`src/rtl/adder_pipe.sv`:
```
// ---------------------------------------------------------------------------
// adder_pipe
//
// Pipelined add/subtract unit. The carry chain is cut into chunks of
// g_chunk_width bits, and each pipeline stage resolves one chunk. This lets
// wide operands close timing while still producing one result per cycle.
//
// Parameters
//   g_data_width   operand width W (>= 1)
//   g_chunk_width  carry-chain bits resolved per stage C (1..W)
//   N = ceil(W/C)  number of stages (derived). The top chunk may be narrower.
//
// Ports
//   i_clk    clock, everything on the rising edge
//   i_rst    asynchronous active-high reset
//   i_valid  input transaction valid
//   o_ready  unit accepts an input this cycle (global pipeline enable)
//   i_A      operand A, unsigned, W bits
//   i_B      operand B, unsigned, W bits
//   i_sub    0 = A+B, 1 = A-B, sampled with the operands
//   o_valid  result valid
//   i_ready  downstream accepts the result
//   o_C      result, W+1 bits (add: zero-extended sum, sub: two's complement)
// ---------------------------------------------------------------------------
module adder_pipe #(
    parameter int g_data_width  = 16,
    parameter int g_chunk_width = 4
) (
    input  logic                    i_clk,
    input  logic                    i_rst,
    input  logic                    i_valid,
    output logic                    o_ready,
    input  logic [g_data_width-1:0] i_A,
    input  logic [g_data_width-1:0] i_B,
    input  logic                    i_sub,
    output logic                    o_valid,
    input  logic                    i_ready,
    output logic [g_data_width:0]   o_C
);

    localparam int W = g_data_width;
    localparam int C = g_chunk_width;
    localparam int N = (W + C - 1) / C;

    // Per-stage state. Stage k holds the result of resolving chunk k:
    // the sum bits resolved so far, the carry out of chunk k, the still
    // unprocessed upper bits of A and of the (possibly inverted) B, and
    // the mode bit needed to form the final top bit.
    logic [N-1:0] valid_q, valid_d;
    logic [N-1:0] sub_q,   sub_d;
    logic [N-1:0] carry_q, carry_d;
    logic [W-1:0] a_q   [N];
    logic [W-1:0] a_d   [N];
    logic [W-1:0] b_q   [N];
    logic [W-1:0] b_d   [N];
    logic [W-1:0] sum_q [N];
    logic [W-1:0] sum_d [N];

    logic en;

    // Global stall: the whole pipe advances unless a finished result is
    // sitting at the output and the consumer refuses it. An empty output
    // register therefore never blocks the pipe.
    assign en      = !o_valid || i_ready;
    assign o_ready = en;

    // Next-state for every stage. Stage 0 takes its inputs from the ports
    // (subtraction is A + ~B + 1, so B is inverted and the mode bit becomes
    // the initial carry); later stages take them from the previous stage.
    // Inside each stage the chunk is a plain bit ripple, and bits that
    // have been consumed are cleared so only upper chunks travel onward.
    always_comb begin
        logic [W-1:0] src_a;
        logic [W-1:0] src_b;
        logic [W-1:0] src_sum;
        logic         src_valid;
        logic         src_sub;
        logic         carry;

        for (int k = 0; k < N; k++) begin
            src_a     = '0;
            src_b     = '0;
            src_sum   = '0;
            src_valid = 1'b0;
            src_sub   = 1'b0;
            carry     = 1'b0;

            if (k == 0) begin
                src_valid = i_valid;
                if (i_valid) begin
                    src_sub = i_sub;
                    src_a   = i_A;
                    src_b   = i_sub ? ~i_B : i_B;
                    carry   = i_sub;
                end
            end else begin
                src_valid = valid_q[k-1];
                src_sub   = sub_q[k-1];
                src_a     = a_q[k-1];
                src_b     = b_q[k-1];
                src_sum   = sum_q[k-1];
                carry     = carry_q[k-1];
            end

            for (int p = 0; p < W; p++) begin
                if ((p / C) == k) begin
                    src_sum[p] = src_a[p] ^ src_b[p] ^ carry;
                    carry      = (src_a[p] & src_b[p]) | (carry & (src_a[p] ^ src_b[p]));
                    src_a[p]   = 1'b0;
                    src_b[p]   = 1'b0;
                end
            end

            valid_d[k] = src_valid;
            sub_d[k]   = src_sub;
            carry_d[k] = carry;
            a_d[k]     = src_a;
            b_d[k]     = src_b;
            sum_d[k]   = src_sum;
        end
    end

    // Stage registers. Reset clears everything at once so no in-flight
    // result can survive; when stalled every stage simply holds, bubbles
    // included.
    always_ff @(posedge i_clk or posedge i_rst) begin
        if (i_rst) begin
            valid_q <= '0;
            sub_q   <= '0;
            carry_q <= '0;
            for (int k = 0; k < N; k++) begin
                a_q[k]   <= '0;
                b_q[k]   <= '0;
                sum_q[k] <= '0;
            end
        end else if (en) begin
            valid_q <= valid_d;
            sub_q   <= sub_d;
            carry_q <= carry_d;
            for (int k = 0; k < N; k++) begin
                a_q[k]   <= a_d[k];
                b_q[k]   <= b_d[k];
                sum_q[k] <= sum_d[k];
            end
        end
    end

    // The last stage is the output register. In subtract mode the top bit
    // is the inverted carry: a carry out means A >= B, i.e. non-negative.
    assign o_valid = valid_q[N-1];
    assign o_C     = {carry_q[N-1] ^ sub_q[N-1], sum_q[N-1]};

`ifdef USE_VERILATOR
    // Shift register of accepts that have seen an unstalled pipe every
    // cycle since; when a token reaches the last slot the result must be
    // on the output.
    logic [N-1:0] acc_hist_q;
    int unsigned  stall_len_q;

    always_ff @(posedge i_clk or posedge i_rst) begin
        if (i_rst) begin
            acc_hist_q  <= '0;
            stall_len_q <= 0;
        end else begin
            acc_hist_q[0] <= i_valid && o_ready;
            for (int k = 1; k < N; k++) begin
                acc_hist_q[k] <= acc_hist_q[k-1] && en;
            end
            stall_len_q <= (o_valid && !i_ready) ? stall_len_q + 1 : 0;
        end
    end

    a_stall_hold: assert property (@(posedge i_clk) disable iff (i_rst)
        o_valid && !i_ready |=> $stable(o_C) && o_valid);

    a_add_max: assert property (@(posedge i_clk) disable iff (i_rst)
        o_valid && !sub_q[N-1] |-> o_C <= {{W{1'b1}}, 1'b0});

    a_latency: assert property (@(posedge i_clk) disable iff (i_rst)
        acc_hist_q[N-1] |-> o_valid);

    c_sub_negative: cover property (@(posedge i_clk) disable iff (i_rst)
        o_valid && sub_q[N-1] && o_C[W]);

    c_stall_3: cover property (@(posedge i_clk) disable iff (i_rst)
        stall_len_q >= 3);
`endif

endmodule

```
`config.mk`:
```
export PLATFORM = ihp-sg13g2
export DESIGN_NAME = adder_pipe
export DESIGN_NICKNAME = d
export VERILOG_FILES = /design/src/rtl/adder_pipe.sv
export SDC_FILE = /design/constraint.sdc
export NUM_CORES = 1
export LEC_CHECK = 0
export ABC_AREA = 1
export BUFFER_PORTS_ARGS = -buffer_cell sg13g2_buf_4
export CELL_PAD_IN_SITES_DETAIL_PLACEMENT = 0
export CELL_PAD_IN_SITES_GLOBAL_PLACEMENT = 1
export CORE_MARGIN = 20
export CORE_UTILIZATION = 50
export CTS_CLUSTER_SIZE = 5
export DETAILED_ROUTE_END_ITERATION = 10
export GPL_TIMING_DRIVEN = 0
export PLACE_DENSITY_LB_ADDON = 0.1
export SLEW_MARGIN = 5
export SYNTH_ARGS = -nofsm -noshare
export SYNTH_HDL_FRONTEND = slang
export SYNTH_SLANG_ARGS = --single-unit
```
`constraint.sdc`:
```
create_clock -name i_clk -period 5.1 [get_ports i_clk]
set_input_delay 0.765 -clock i_clk [delete_from_list [all_inputs] [get_ports i_clk]]
set_output_delay 0.765 -clock i_clk [all_outputs]
set_load 0.01 [all_outputs]
```
; After elaboration in Yosys (flattened, before gate mapping)
; Index checks and enable logic that the tools add are counted.
[word_totals]
reg_bits = 100
input_bits = 37
out_inout_bits = 19
word_cells = 101
[op_classes]
n_mux = 4
n_bitwise = 82
n_reduce_logical = 2
[op_table]
columns = cell, n
row1 = $mux 16, 3
row2 = $xor 1x1->1, 33
row3 = $and 1x1->1, 32
row4 = $not 16->16, 1
row5 = $or 1x1->1, 16
row6 = $logic_not 1->1, 1
row7 = $logic_or 1x1->1, 1
row8 = $mux 1, 1

; Logic depth before layout (Yosys ltp)
; Gate-level depths: netlist (run 1).
[depth]
depth_word = 12
mapped_depth = 13
mapped_depth_nobuf = 12

; Worst setup path after synthesis (run 1)
; No wires, ideal clock.
[synth_path]
path_kind = input to output
startpoint = in i_ready
endpoint = out o_ready
arrival_ns = 1.277
t_required_ns = 4.335
setup_slack_ns = 3.058
cell_stages = 5
path_buffers = 3
path_cell_list = nor2b_1 buf_1 inv_2 buf_1 buf_1
[synth_via]
elab_chain_len = 1
[synth_lines]
columns = element, line
row1 = from (decl), 37  ; input logic i_ready,
row2 = $logic_or 1x1->1, 64  ; assign en = !o_valid || i_ready;
row3 = to (decl), 32  ; output logic o_ready,
; Every way passes these cells.

; Final worst setup path (run 1)
; Ends and elaborated chain as after synthesis.

==> parameters.txt, run 1 <==
Parameter                              Value

Run status
  Outcome ... finished with violations
  Violations in the final reports ... fanout limit

Timing
  Fin. max-slew vios ... 0
  Total negative slack ... 0 ps
  Period utilisation layout ... a little over half
  Final Worst Setup Slack ... between 2000 and 2500 ps
  Max Clk Rate ... roughly 0.36 GHz
  Remaining max-slew budget at the tightest pin ... around 88%
  Unrepaired setup endpoints after global routing ... false
  Pins over their fanout limit ... 1
  Tmin final ... between 2000 and 3000 ps
  Slew at the pin with the worst max-slew slack ... approximately 300 ps
  Endpoints failing hold ... 0
  Setup Skew ... between 4 and 5 ps
  Total setup violations reported at the end of the flow ... 0

Finish
  Storage cell area ... ~0.005 mm^2
  Signed area change from the synthesized netlist to the final layout ... 18.57%
  # diodes ... 0
  Layout cell share with drive strength beyond 1 ... between 10% and 20%
  Count of fill cells added during filler insertion ... approximately 820
  Fin util ... 60.75%
  Final-stage net count ... between 500 and 600
  Combined area of the multi-input logic cells ... around 0.0027 mm^2

Synth
  Cell count after synthesis ... about 450
  Most frequent cells after synthesis ... sg13g2_dfrbpq_1 (100), sg13g2_nand2_1 (76), sg13g2_o21ai_1 (57)
  Area contributors post-synth ... sg13g2_dfrbpq_1 (60%), sg13g2_nand2_1 (6.8%), sg13g2_o21ai_1 (6.4%)
  Post-Syn Nets ... 488
  Post-synth top flop ... sg13g2_dfrbpq_1
  Most frequent cell after synthesis ... sg13g2_dfrbpq_1
  Combined area of all synthesized cells ... ~0.0081 mm^2
  Sequential area share after synthesis ... between 60 and 70%
  Post-synthesis sequential element count ... 100
  Unique cell type count in the Yosys netlist ... 24
  Number of warnings reported in the yosys synthesis log ... 1
  Cell type with the highest aggregate area in the netlist ... sg13g2_dfrbpq_1
  Proportion of netlist area held by the largest area contributor ... about 60%
  Mean Syn Cell Area ... around 18 um^2

Detailed routing
  Metal2 wire length ... a little under 8000 um
  Vias ... 3220
  Post-route DRC violation count ... 0
  Metal4 WL post-DR ... between 200 and 300 um
  Final antenna-violating net count ... 0
  Starting DRT DRC Count ... about 140
  TritonRoute pass-1 iters ... 5
  Vias per Instance ... around 5.6
  Routed wire length on Metal3 ... approximately 7000 um
  WL final ... around 15000 um
  WL per Instance ... 26.22 um

Clocking
  Total of hold buffers inserted after clock tree synthesis ... 0
  Post-CTS resize count ... 0
  Cell at the root of the clock tree ... sg13g2_buf_4
  CTS tree ... built
  CTS H-Tree Depth ... 4
  Clock latency on the worst-skew pair ... between 300 and 400 ps
  Inserted Clock Buffers ... 17
  Buffer levels on the longest clock path ... 2
  Number of setup buffers added after CTS ... 0
  CTS clock-pin slew for the worst setup and hold paths ... roughly 40 ps
  Clk sink count ... 100

GRT
  Largest net degree at the start of global routing ... 17
  Wire length of the first global-routing pass ... around 23000 um
  Residual overflow from global routing ... 0
  Number of global-route vias before repair ... about 3500
  Number of antenna violations at the first check in global routing ... 0
  Overall routing resource usage ... about 7.6%

Die
  Initial cell density of the core ... between 50% and 60%
  Number of tap cells inserted ... 0
  Width of the chip ... around 170 um
  Die ar. ... 0.02806 mm^2
  Vertical die dimension ... 167.5 um
  Top Ports ... 56
  Standard-cell row count ... 33
  Core Footprint ... about 0.016 mm^2

Critical path
  Critical path data arrival time ... ~2000 ps
  CP endpoint ... o_ready
  Minimum setup slack among reg-to-reg paths ... roughly 3500 ps
  Startpoint type of the worst setup path ... input pin
  CP Capture Type ... primary output
  Kind of critical path ... input pin to primary output
  Reg-to-Reg End ... b_q[41]
  Worst R2R Start ... valid_q[3]
  Critical path required time ... between 4000 and 5000 ps
  Critical-path maximum fanout ... 8
  Crit path launch ... i_ready
  R2r worst-path depth ... 7

Placement
  Routability-driven placement congestion ratio ... ~0.50
  Placed wire-length estimate ... between 10000 and 15000 um
  Buffers added on ports ... 53
  Worst-case setup slack after placement ... about 2300 ps

Power and ir drop
  Cell leakage power ... 0.4508 uW
  Max IR drop VDD ... 0.003297 V
  Total power of the final layout ... about 2600 uW
  PD cells ... 271.4 mW/mm^2

Flow run
  # Max-Cap Violations ... 0

Worst hold path
  Worst hold path type ... flip-flop to flip-flop
  Worst Hold Depth ... 2
## power breakdown
part / total [uW] / switching [uW] / internal, uW
clock: 439 / 195 / 244
sequential: 1570 / 100 / 1470
combinational: 608 / 316 / 291
## worst min path at each step
stage,from,endpoint
floorplan,valid_q[2],valid_q[3]
global placement,sum_d[1],sum_d[1]
detailed placement,sum_d[3],sum_d[3]
CTS,sum_d[3],sum_d[3]
global route,sum_d[3],sum_d[3]
finish,sum_d[3],sum_d[3]
## through the flow
stage	hold WS [ps]	std cells	area (um^2)
after floorplan	266.0	451	8130
after global placement	277.6	504	8900
after detailed placement	280.6	543	9183
after CTS	291.9	572	9640
after global routing	306.9	572	9640
final	288.1	572	9640
## state kept, by name, summed over array words and instances, names as in the netlist
register  flops
valid_q       4
a_q          12
carry_q       4
o_C          16
sum_d        24
sub_q         4
a_d          12
b_q          12
b_d          12
## layer usage
layer | part of all wire [%] | GRT usage [%]
Metal2 | 52 | 18.35
Metal3 | 46 | 12.57
Metal5 | 0.047 | 0
Metal4 | 1.8 | 0
## worst max-delay path, stage by stage
cell,delay [ps]
sg13g2_buf_4,60
sg13g2_nor2b_1,30
sg13g2_buf_1,140
sg13g2_inv_2,70
sg13g2_buf_1,120
sg13g2_buf_1,260
sg13g2_buf_1,170
sg13g2_buf_1,220
sg13g2_buf_4,160
## final cells by class
cell class	count	area share, %
Sequential cell	100	50.82
Multi-Input combinational cell	278	28.40
Timing Repair Buffer	92	10.92
Clock buffer	17	4.065
Inverter	51	2.899
Buffer	22	2.221
Clock inverter	12	0.6776
## cell families (layout without fill, tap and decap cells)
logic type,count (synthesis),after routing,share of synthesized area [%]
XOR/XNOR,40,40,7.141
AND/OR/NAND/NOR,128,128,12.14
buffers and inverters,73,194,6.070
multiplexers,18,18,4.017
AO/OA/AOI/OAI,92,92,10.38
flip-flops,100,100,60.26
## cells in the final DEF, fill, tap and decap left out
cell	count
sg13g2_dfrbpq_1	100
sg13g2_nand2_1	76
sg13g2_inv_1	62
sg13g2_buf_1	57
sg13g2_o21ai_1	57
sg13g2_buf_4	56
sg13g2_nor2_1	31
sg13g2_a21oi_1	31
sg13g2_xor2_1	22
sg13g2_xnor2_1	18
sg13g2_mux2_1	18
sg13g2_buf_8	16
sg13g2_nand2_2	8
sg13g2_nor2b_1	3
sg13g2_nand3_1	3
sg13g2_a22oi_1	3
sg13g2_nand2b_1	3
sg13g2_inv_2	1
sg13g2_buf_2	1
sg13g2_buf_16	1
sg13g2_nand3b_1	1
sg13g2_and2_1	1
sg13g2_nor2_2	1
sg13g2_or2_1	1
sg13g2_a21o_1	1
Power figures use the tool's default switching activity.
==> run 2, diff against run 1 <==
--- a/config.mk
+++ b/config.mk
@@ -10,7 +10,7 @@
 export CELL_PAD_IN_SITES_DETAIL_PLACEMENT = 0
 export CELL_PAD_IN_SITES_GLOBAL_PLACEMENT = 1
 export CORE_MARGIN = 20
-export CORE_UTILIZATION = 50
+export CORE_UTILIZATION = 42
 export CTS_CLUSTER_SIZE = 5
 export DETAILED_ROUTE_END_ITERATION = 10
 export GPL_TIMING_DRIVEN = 0
==> constraint.sdc (replaced) <==
create_clock -name i_clk -period 2.51 [get_ports i_clk]
set_input_delay 0.3765 -clock i_clk [delete_from_list [all_inputs] [get_ports i_clk]]
set_output_delay 0.3765 -clock i_clk [all_outputs]
set_load 0.01 [all_outputs]
==> run 2 against run 1 <==
  * The flow still finishes with violations (fanout limit)
  * Clock-buffer cell count is the same
  * Cell count is the same
  * Power grew 120%
  * Critical path depth shrank 1
  * Clock skew shrank 0.74 ps
  * Clock power grew to 3.3 times the previous value
  * Worst setup slack lost 1800 ps
  * Combinational power grew 99%
  * Register-to-register slack lost 2500 ps
==> parameters.txt, run 2 (synthesized netlist as in run 1, its figures left out) <==
Parameter                              Value

Critical path
  Kind of critical path ... flip-flop to primary output
  R2r worst-path depth ... 7
  CP Capture Type ... primary output
  Critical path data arrival time ... about 1600 ps
  Maximum single-stage delay on the critical path ... between 200 and 250 ps
  Crit path launch ... valid_q[3]
  Minimum setup slack among reg-to-reg paths ... between 1000 and 1500 ps
  Reg-to-Reg End ... valid_q[0]
  Critical path required time ... around 2100 ps
  CP endpoint ... o_ready
  Critical-path maximum fanout ... 8
  Cell chain of the critical path ... nor2b_1 > buf_1 > inv_2 > buf_1 > buf_1 > buf_1 > buf_1 > buf_4
  Startpoint type of the worst setup path ... flip-flop
  Most prevalent standard cell on the critical path ... sg13g2_buf_1
  Worst R2R Start ... valid_q[3]
  Slowest library cell on the worst path ... sg13g2_buf_1

Timing
  Pins over their fanout limit ... 1
  Total setup violations reported at the end of the flow ... 0
  Unrepaired setup endpoints after global routing ... false
  Slew at the pin with the worst max-slew slack ... between 300 and 400 ps
  Endpoints failing hold ... 0
  Tmin final ... between 2000 and 2500 ps
  Max Clk Rate ... between 0.4 and 0.5 GHz
  Setup Skew ... between 3 and 4 ps
  Period utilisation layout ... between 70% and 80%
  Remaining max-slew budget at the tightest pin ... 86.94%
  Fin. max-slew vios ... 0

Die
  Vertical die dimension ... roughly 180 um
  Top Ports ... 56
  Standard-cell row count ... 36
  Core Footprint ... 0.01888 mm^2
  Initial cell density of the core ... between 40% and 50%
  Die ar. ... between 0.03 and 0.04 mm^2
  Number of tap cells inserted ... 0
  Width of the chip ... between 150 and 200 um

Placement
  Placed wire-length estimate ... 12080 um
  Buffers added on ports ... 53
  Routability-driven placement congestion ratio ... ~0.5
  Placed Cells incl. Taps ... ~540

Power and ir drop
  Net switching fraction of the power ... between 20% and 30%
  Combinational Power Share ... between 20 and 25%
  PD cells ... 585.7 mW/mm^2
  Sw power ... around 1300 uW
  Relative contribution of the clock network to total power ... between 20% and 30%
  Cell leakage power ... between 0.6 and 0.7 uW
  Total power of the final layout ... roughly 6000 uW
  Int Pwr ... around 4600 uW
  Max IR drop VDD ... between 0.003 and 0.004 V
  Reg power frac ... 54.5%

Run status
  Outcome ... finished with violations
  Violations in the final reports ... fanout limit

Detailed routing
  Metal2 wire length ... 8108 um
  WL final ... between 15000 and 20000 um
  Post-route DRC violation count ... 0
  Starting DRT DRC Count ... between 80 and 90
  Vias ... ~3100
  TritonRoute pass-1 iters ... 4
  Metal4 WL post-DR ... 69 um
  Routed wire length on Metal3 ... roughly 7200 um
  Vias per Instance ... between 5 and 6
  WL per Instance ... around 27 um
  Final antenna-violating net count ... 0

Clocking
  Cell at the root of the clock tree ... sg13g2_buf_8
  Clk sink count ... 100
  CTS H-Tree Depth ... 4
  CTS clock-pin slew for the worst setup and hold paths ... 30 ps
  Post-CTS resize count ... 0
  Inserted Clock Buffers ... 17
  Total of hold buffers inserted after clock tree synthesis ... 0
  CTS tree ... built
  Buffer levels on the longest clock path ... 2
  Number of setup buffers added after CTS ... 0
  Clock latency on the worst-skew pair ... a little under 300 ps

Finish
  Commonest non-fill, non-tap cells in the layout ... sg13g2_dfrbpq_1 (100), sg13g2_nand2_1 (76), sg13g2_inv_1 (62)
  Signed area change from the synthesized netlist to the final layout ... 22.96%
  Layout cell share with drive strength beyond 1 ... between 10 and 15%
  Final non-filler cell total ... 572
  Max reg flops ... 24
  Final-stage net count ... around 600
  Most common cell after layout, fill and taps aside ... sg13g2_dfrbpq_1
  # diodes ... 0

GRT
  Overall routing resource usage ... between 6 and 7%
  Residual overflow from global routing ... 0
  Wire length of the first global-routing pass ... about 24000 um
  Largest net degree at the start of global routing ... 17
  Number of global-route vias before repair ... about 3500
  Number of antenna violations at the first check in global routing ... 0

Worst hold path
  Worst hold path type ... input pin to flip-flop
  Hold wc startpoint ... i_A[7]

Flow run
  # Max-Cap Violations ... 0
-- run 2: area by class of cell --
class / instances / area, um^2
clock buffers: 17 / 749.3
flip-flops and latches: 100 / 4899
repair buffers: 92 / 1052
plain buffers: 22 / 214.1
inverters: 51 / 279.4
clock inverters: 12 / 65.32
multi-input cells: 278 / 2738
fillers: 1052 / 8880
-- run 2: how the worst min path moves through the flow --
stage | end | cells after the start
2_1_floorplan | valid_q[3] | 2
3_3_place_gp | sum_d[2] | 2
3_5_place_dp | sum_d[1] | 2
4_1_cts | a_q[55] | 3
5_1_grt | a_q[54] | 3
6_report | a_q[55] | 3
-- run 2: per-layer routing --
metal	GRT usage (%)	up-vias	part of all wire, %
Metal5	0	-	0
Metal4	0	0	0.45
Metal3	11.45	9	47
Metal2	16.75	1348	53
Metal1	-	1754	-
-- run 2: power by group through the flow --
stage	Combinational, uW	Clock, uW	Sequential, uW
2_1_floorplan	743	0	3190
3_3_place_gp	1180	0	3230
3_5_place_dp	1240	0	3220
4_1_cts	1250	1470	3200
5_1_grt	1380	1530	3250
6_report	1210	1450	3190
-- run 2: through the flow --
step / hold WS (ps) / TNS (ps) / setup slack [ps] / cell area, um^2 / util (%)
CTS: 231.0 / 0 / 448.3 / 9997 / 52.96
finish: 244.5 / 0 / 508.0 / 9997 / 52.96
global route: 231.9 / 0 / 342.8 / 9997 / 52.96
global placement: 277.9 / -52450 / -547.5 / 8900 / 47.15
detailed placement: 281.9 / 0 / 537.4 / 9183 / 48.64
floorplan: 266.0 / 0 / 203.9 / 8130 / -
-- run 2: worst max-delay path: cells and delay by family, from the launching register on --
| family | cells | cell delay, ps |
|---|---|---|
| flops | 1 | 170 |
| buf+inv | 7 | 1090 |
| simple gates | 1 | 70 |
==> run 3, diff against run 2 <==
--- a/config.mk
+++ b/config.mk
@@ -5,12 +5,12 @@
 export SDC_FILE = /design/constraint.sdc
 export NUM_CORES = 1
 export LEC_CHECK = 0
-export ABC_AREA = 1
+export ABC_AREA = 0
 export BUFFER_PORTS_ARGS = -buffer_cell sg13g2_buf_4
 export CELL_PAD_IN_SITES_DETAIL_PLACEMENT = 0
 export CELL_PAD_IN_SITES_GLOBAL_PLACEMENT = 1
 export CORE_MARGIN = 20
-export CORE_UTILIZATION = 42
+export CORE_UTILIZATION = 48
 export CTS_CLUSTER_SIZE = 5
 export DETAILED_ROUTE_END_ITERATION = 10
 export GPL_TIMING_DRIVEN = 0
==> constraint.sdc (replaced) <==
create_clock -name i_clk -period 2 [get_ports i_clk]
set_input_delay 0.3 -clock i_clk [delete_from_list [all_inputs] [get_ports i_clk]]
set_output_delay 0.3 -clock i_clk [all_outputs]
set_load 0.01 [all_outputs]
==> run 3 against run 2 <==
  * The run still ends with fanout limit unresolved
  * Die area shrank 10%
  * Clock power shrank 23%
  * Clock-buffer cell count is the same
  * Highest routed layer unchanged
  * Core utilization grew 6.6 points
  * Cell count shrank 9.3%
  * Critical path depth is the same
  * Worst setup slack lost 330 ps
==> parameters.txt, run 3 <==
Parameter                              Value

Run status
  Outcome ... finished with violations
  Violations in the final reports ... fanout limit

Placement
  Placed wire-length estimate ... around 12000 um
  Routability-driven placement congestion ratio ... ~0.51
  Buffers added on ports ... 54
  Worst-case setup slack after placement ... ~180 ps

Synth
  Unique cell type count in the Yosys netlist ... 29
  Post-Syn Nets ... roughly 440
  Cell count after synthesis ... ~400
  Proportion of netlist area held by the largest area contributor ... roughly three fifths
  Combined area of all synthesized cells ... between 0.008 and 0.009 mm^2
  Post-synthesis sequential element count ... 100
  Most frequent cells after synthesis ... sg13g2_dfrbpq_1 (100), sg13g2_o21ai_1 (57), sg13g2_nand2_1 (46)
  Cell type with the highest aggregate area in the netlist ... sg13g2_dfrbpq_1
  Sequential area share after synthesis ... between 60% and 70%
  Mean Syn Cell Area ... ~20 um^2
  Number of warnings reported in the yosys synthesis log ... 1
  Most frequent cell after synthesis ... sg13g2_dfrbpq_1
  Area contributors post-synth ... sg13g2_dfrbpq_1 (60%), sg13g2_mux2_1 (9.4%), sg13g2_o21ai_1 (6.4%)
  Post-synth top flop ... sg13g2_dfrbpq_1

Critical path
  Critical path data arrival time ... 1520 ps
  Startpoint type of the worst setup path ... flip-flop
  Critical path required time ... 1700 ps
  Minimum setup slack among reg-to-reg paths ... 590 ps
  Reg-to-Reg End ... o_C[7]
  R2r worst-path depth ... 8
  CP Capture Type ... primary output
  Worst R2R Start ... valid_q[3]
  Critical-path maximum fanout ... 8
  Kind of critical path ... flip-flop to primary output

Detailed routing
  Starting DRT DRC Count ... 153
  WL per Instance ... between 20 and 30 um
  Final antenna-violating net count ... 0
  WL final ... approximately 15000 um
  Post-route DRC violation count ... 0
  Vias ... about 3100
  TritonRoute pass-1 iters ... 4
  Vias per Instance ... 5.963

Finish
  Max reg flops ... 24
  Signed area change from the synthesized netlist to the final layout ... 18.77%
  Final-stage net count ... 546
  Count of fill cells added during filler insertion ... 850
  Commonest non-fill, non-tap cells in the layout ... sg13g2_dfrbpq_1 (100), sg13g2_buf_4 (57), sg13g2_o21ai_1 (57)
  Combined area of the multi-input logic cells ... 0.002894 mm^2
  Most common cell after layout, fill and taps aside ... sg13g2_dfrbpq_1
  Layout cell share with drive strength beyond 1 ... between 10% and 20%
  # diodes ... 0
  Storage cell area ... ~0.005 mm^2

GRT
  Overall routing resource usage ... approximately 7.6%
  Largest net degree at the start of global routing ... 17
  Number of global-route vias before repair ... approximately 3400
  Wire length of the first global-routing pass ... 23670 um
  Residual overflow from global routing ... 0
  Number of antenna violations at the first check in global routing ... 0

Power and ir drop
  Sw power ... ~1500 uW
  Relative contribution of the clock network to total power ... approximately 17%
  Int Pwr ... between 5000 and 6000 uW
  Net switching fraction of the power ... between 20 and 25%
  Reg power frac ... approximately 60%
  Max IR drop VDD ... 0.01046 V
  Combinational Power Share ... 22.9%
  Cell leakage power ... between 0.4 and 0.5 uW
  Total power of the final layout ... ~6700 uW
  PD cells ... around 700 mW/mm^2

Worst hold path
  Hold wc startpoint ... i_A[5]
  Worst Hold Depth ... 3
  Hold-critical path endpoint ... a_q[53]
  Worst hold path type ... input pin to flip-flop

Timing
  Final Worst Setup Slack ... 176.1 ps
  Endpoints failing hold ... 0
  Total setup violations reported at the end of the flow ... 0
  Fin. max-slew vios ... 0
  Pins over their fanout limit ... 1
  Remaining max-slew budget at the tightest pin ... between 80% and 90%
  Period utilisation layout ... approximately 91%
  Total negative slack ... 0 ps
  Unrepaired setup endpoints after global routing ... false
  Max Clk Rate ... 0.5483 GHz
  Slew at the pin with the worst max-slew slack ... a little over 300 ps
  Tmin final ... around 1800 ps
  Setup Skew ... about 4.9 ps

Die
  Top Ports ... between 50 and 60
  Vertical die dimension ... approximately 170 um
  Number of tap cells inserted ... 0
  Die ar. ... between 0.02 and 0.03 mm^2
  Width of the chip ... ~170 um
  Standard-cell row count ... 33
  Core Footprint ... 0.01617 mm^2
  Initial cell density of the core ... around 50%

Flow run
  # Max-Cap Violations ... 0

Clocking
  CTS tree ... built
  Buffer levels on the longest clock path ... 2
  Inserted Clock Buffers ... 17
  Cell at the root of the clock tree ... sg13g2_buf_4
  CTS clock-pin slew for the worst setup and hold paths ... approximately 40 ps
  Clk sink count ... 100
  CTS H-Tree Depth ... 4
  Clock latency on the worst-skew pair ... 340 ps
  Total of hold buffers inserted after clock tree synthesis ... 0
==> run 3: cell count changes in the layout (fill, tap and decap cells not counted), moves of 7 or more <==
cell            previous run  this run
sg13g2_buf_16             17         0
sg13g2_nand2_2             8         1
sg13g2_a21oi_1            31        11
sg13g2_buf_8               1        17
sg13g2_buf_1              57        46
sg13g2_xor2_1             22        14
sg13g2_inv_1              62        33
sg13g2_nand2_1            76        46
sg13g2_nor2_1             31        11
sg13g2_nand3_1             3        14
sg13g2_mux2_1             18        42
sg13g2_buf_2               1         9
sg13g2_xnor2_1            18        32
==> run 3: logic make-up after synthesis <==
| kind of cell | synth area share [%] |
|---|---|
| AOI/OAI and AO/OA | 8.883 |
| xor gates and xnor gates | 8.235 |
| DFF | 60.42 |
| and+or+nand+nor | 9.174 |
| muxes | 9.398 |
| buffers and inverters | 3.894 |
==> run 3: area by class of cell <==
class	count	area share (%)
plain buffers	20	1.959
inverters	23	1.338
repair buffers	92	11.04
flip-flops and latches	100	50.87
clock inverters	12	0.6782
clock buffers	17	4.069
multi-input cells	255	30.05
==> run 3: critical path, cell delays in order, from the launching register on <==
cell and delay [ps]:
sg13g2_dfrbpq_1 190, sg13g2_nor2b_1 70, sg13g2_buf_2 100, sg13g2_inv_2 60, sg13g2_buf_4 120, sg13g2_buf_2 140
sg13g2_buf_1 180, sg13g2_buf_2 190, sg13g2_buf_4 130
==> run 3: per-stage QoR <==
stage	cells	hold slack, ps	util [%]	area [um^2]
after floorplan	398	262.1	-	8110
after global placement	452	271.6	55.02	8894
after detailed placement	490	275.9	56.72	9170
after CTS	519	107.4	59.56	9629
after global routing	519	93.45	59.57	9631
final	519	122.3	59.57	9631
==> run 3: worst max path at each step <==
stage	from	depth (start not counted)	to
after floorplan	i_rst	1	a_d[28]
after global placement	i_rst	2	o_C[11]
after detailed placement	i_ready	9	o_ready
after CTS	valid_q[3]	8	o_ready
after global routing	valid_q[3]	8	o_ready
final	valid_q[3]	8	o_ready
==> run 3: repair_timing <==
item                       CTS  global route
setup buffers                0             0
setup endpoints to repair    1             1
gates resized for setup      1             1
==> run 3: routing by layer <==
| metal | up-vias | wire [um] | global-route usage [%] | share of wire [%] |
|---|---|---|---|---|
| Metal3 | 38 | 6664 | 12.15 | 44 |
| Metal2 | 1407 | 8130 | 18.90 | 54 |
| Metal4 | 0 | 271 | 0 | 1.8 |
| Metal1 | 1650 | - | - | - |
| Metal5 | - | 0 | 0 | 0 |
==> run 3: power groups by stage <==
stage	Sequential [uW]	Combinational [uW]	Clock [uW]
floorplan	3990	969	0
global placement	4040	1450	0
detailed placement	4060	1540	0
CTS	4030	1550	1140
global route	4080	1690	1210
finish	4020	1530	1120
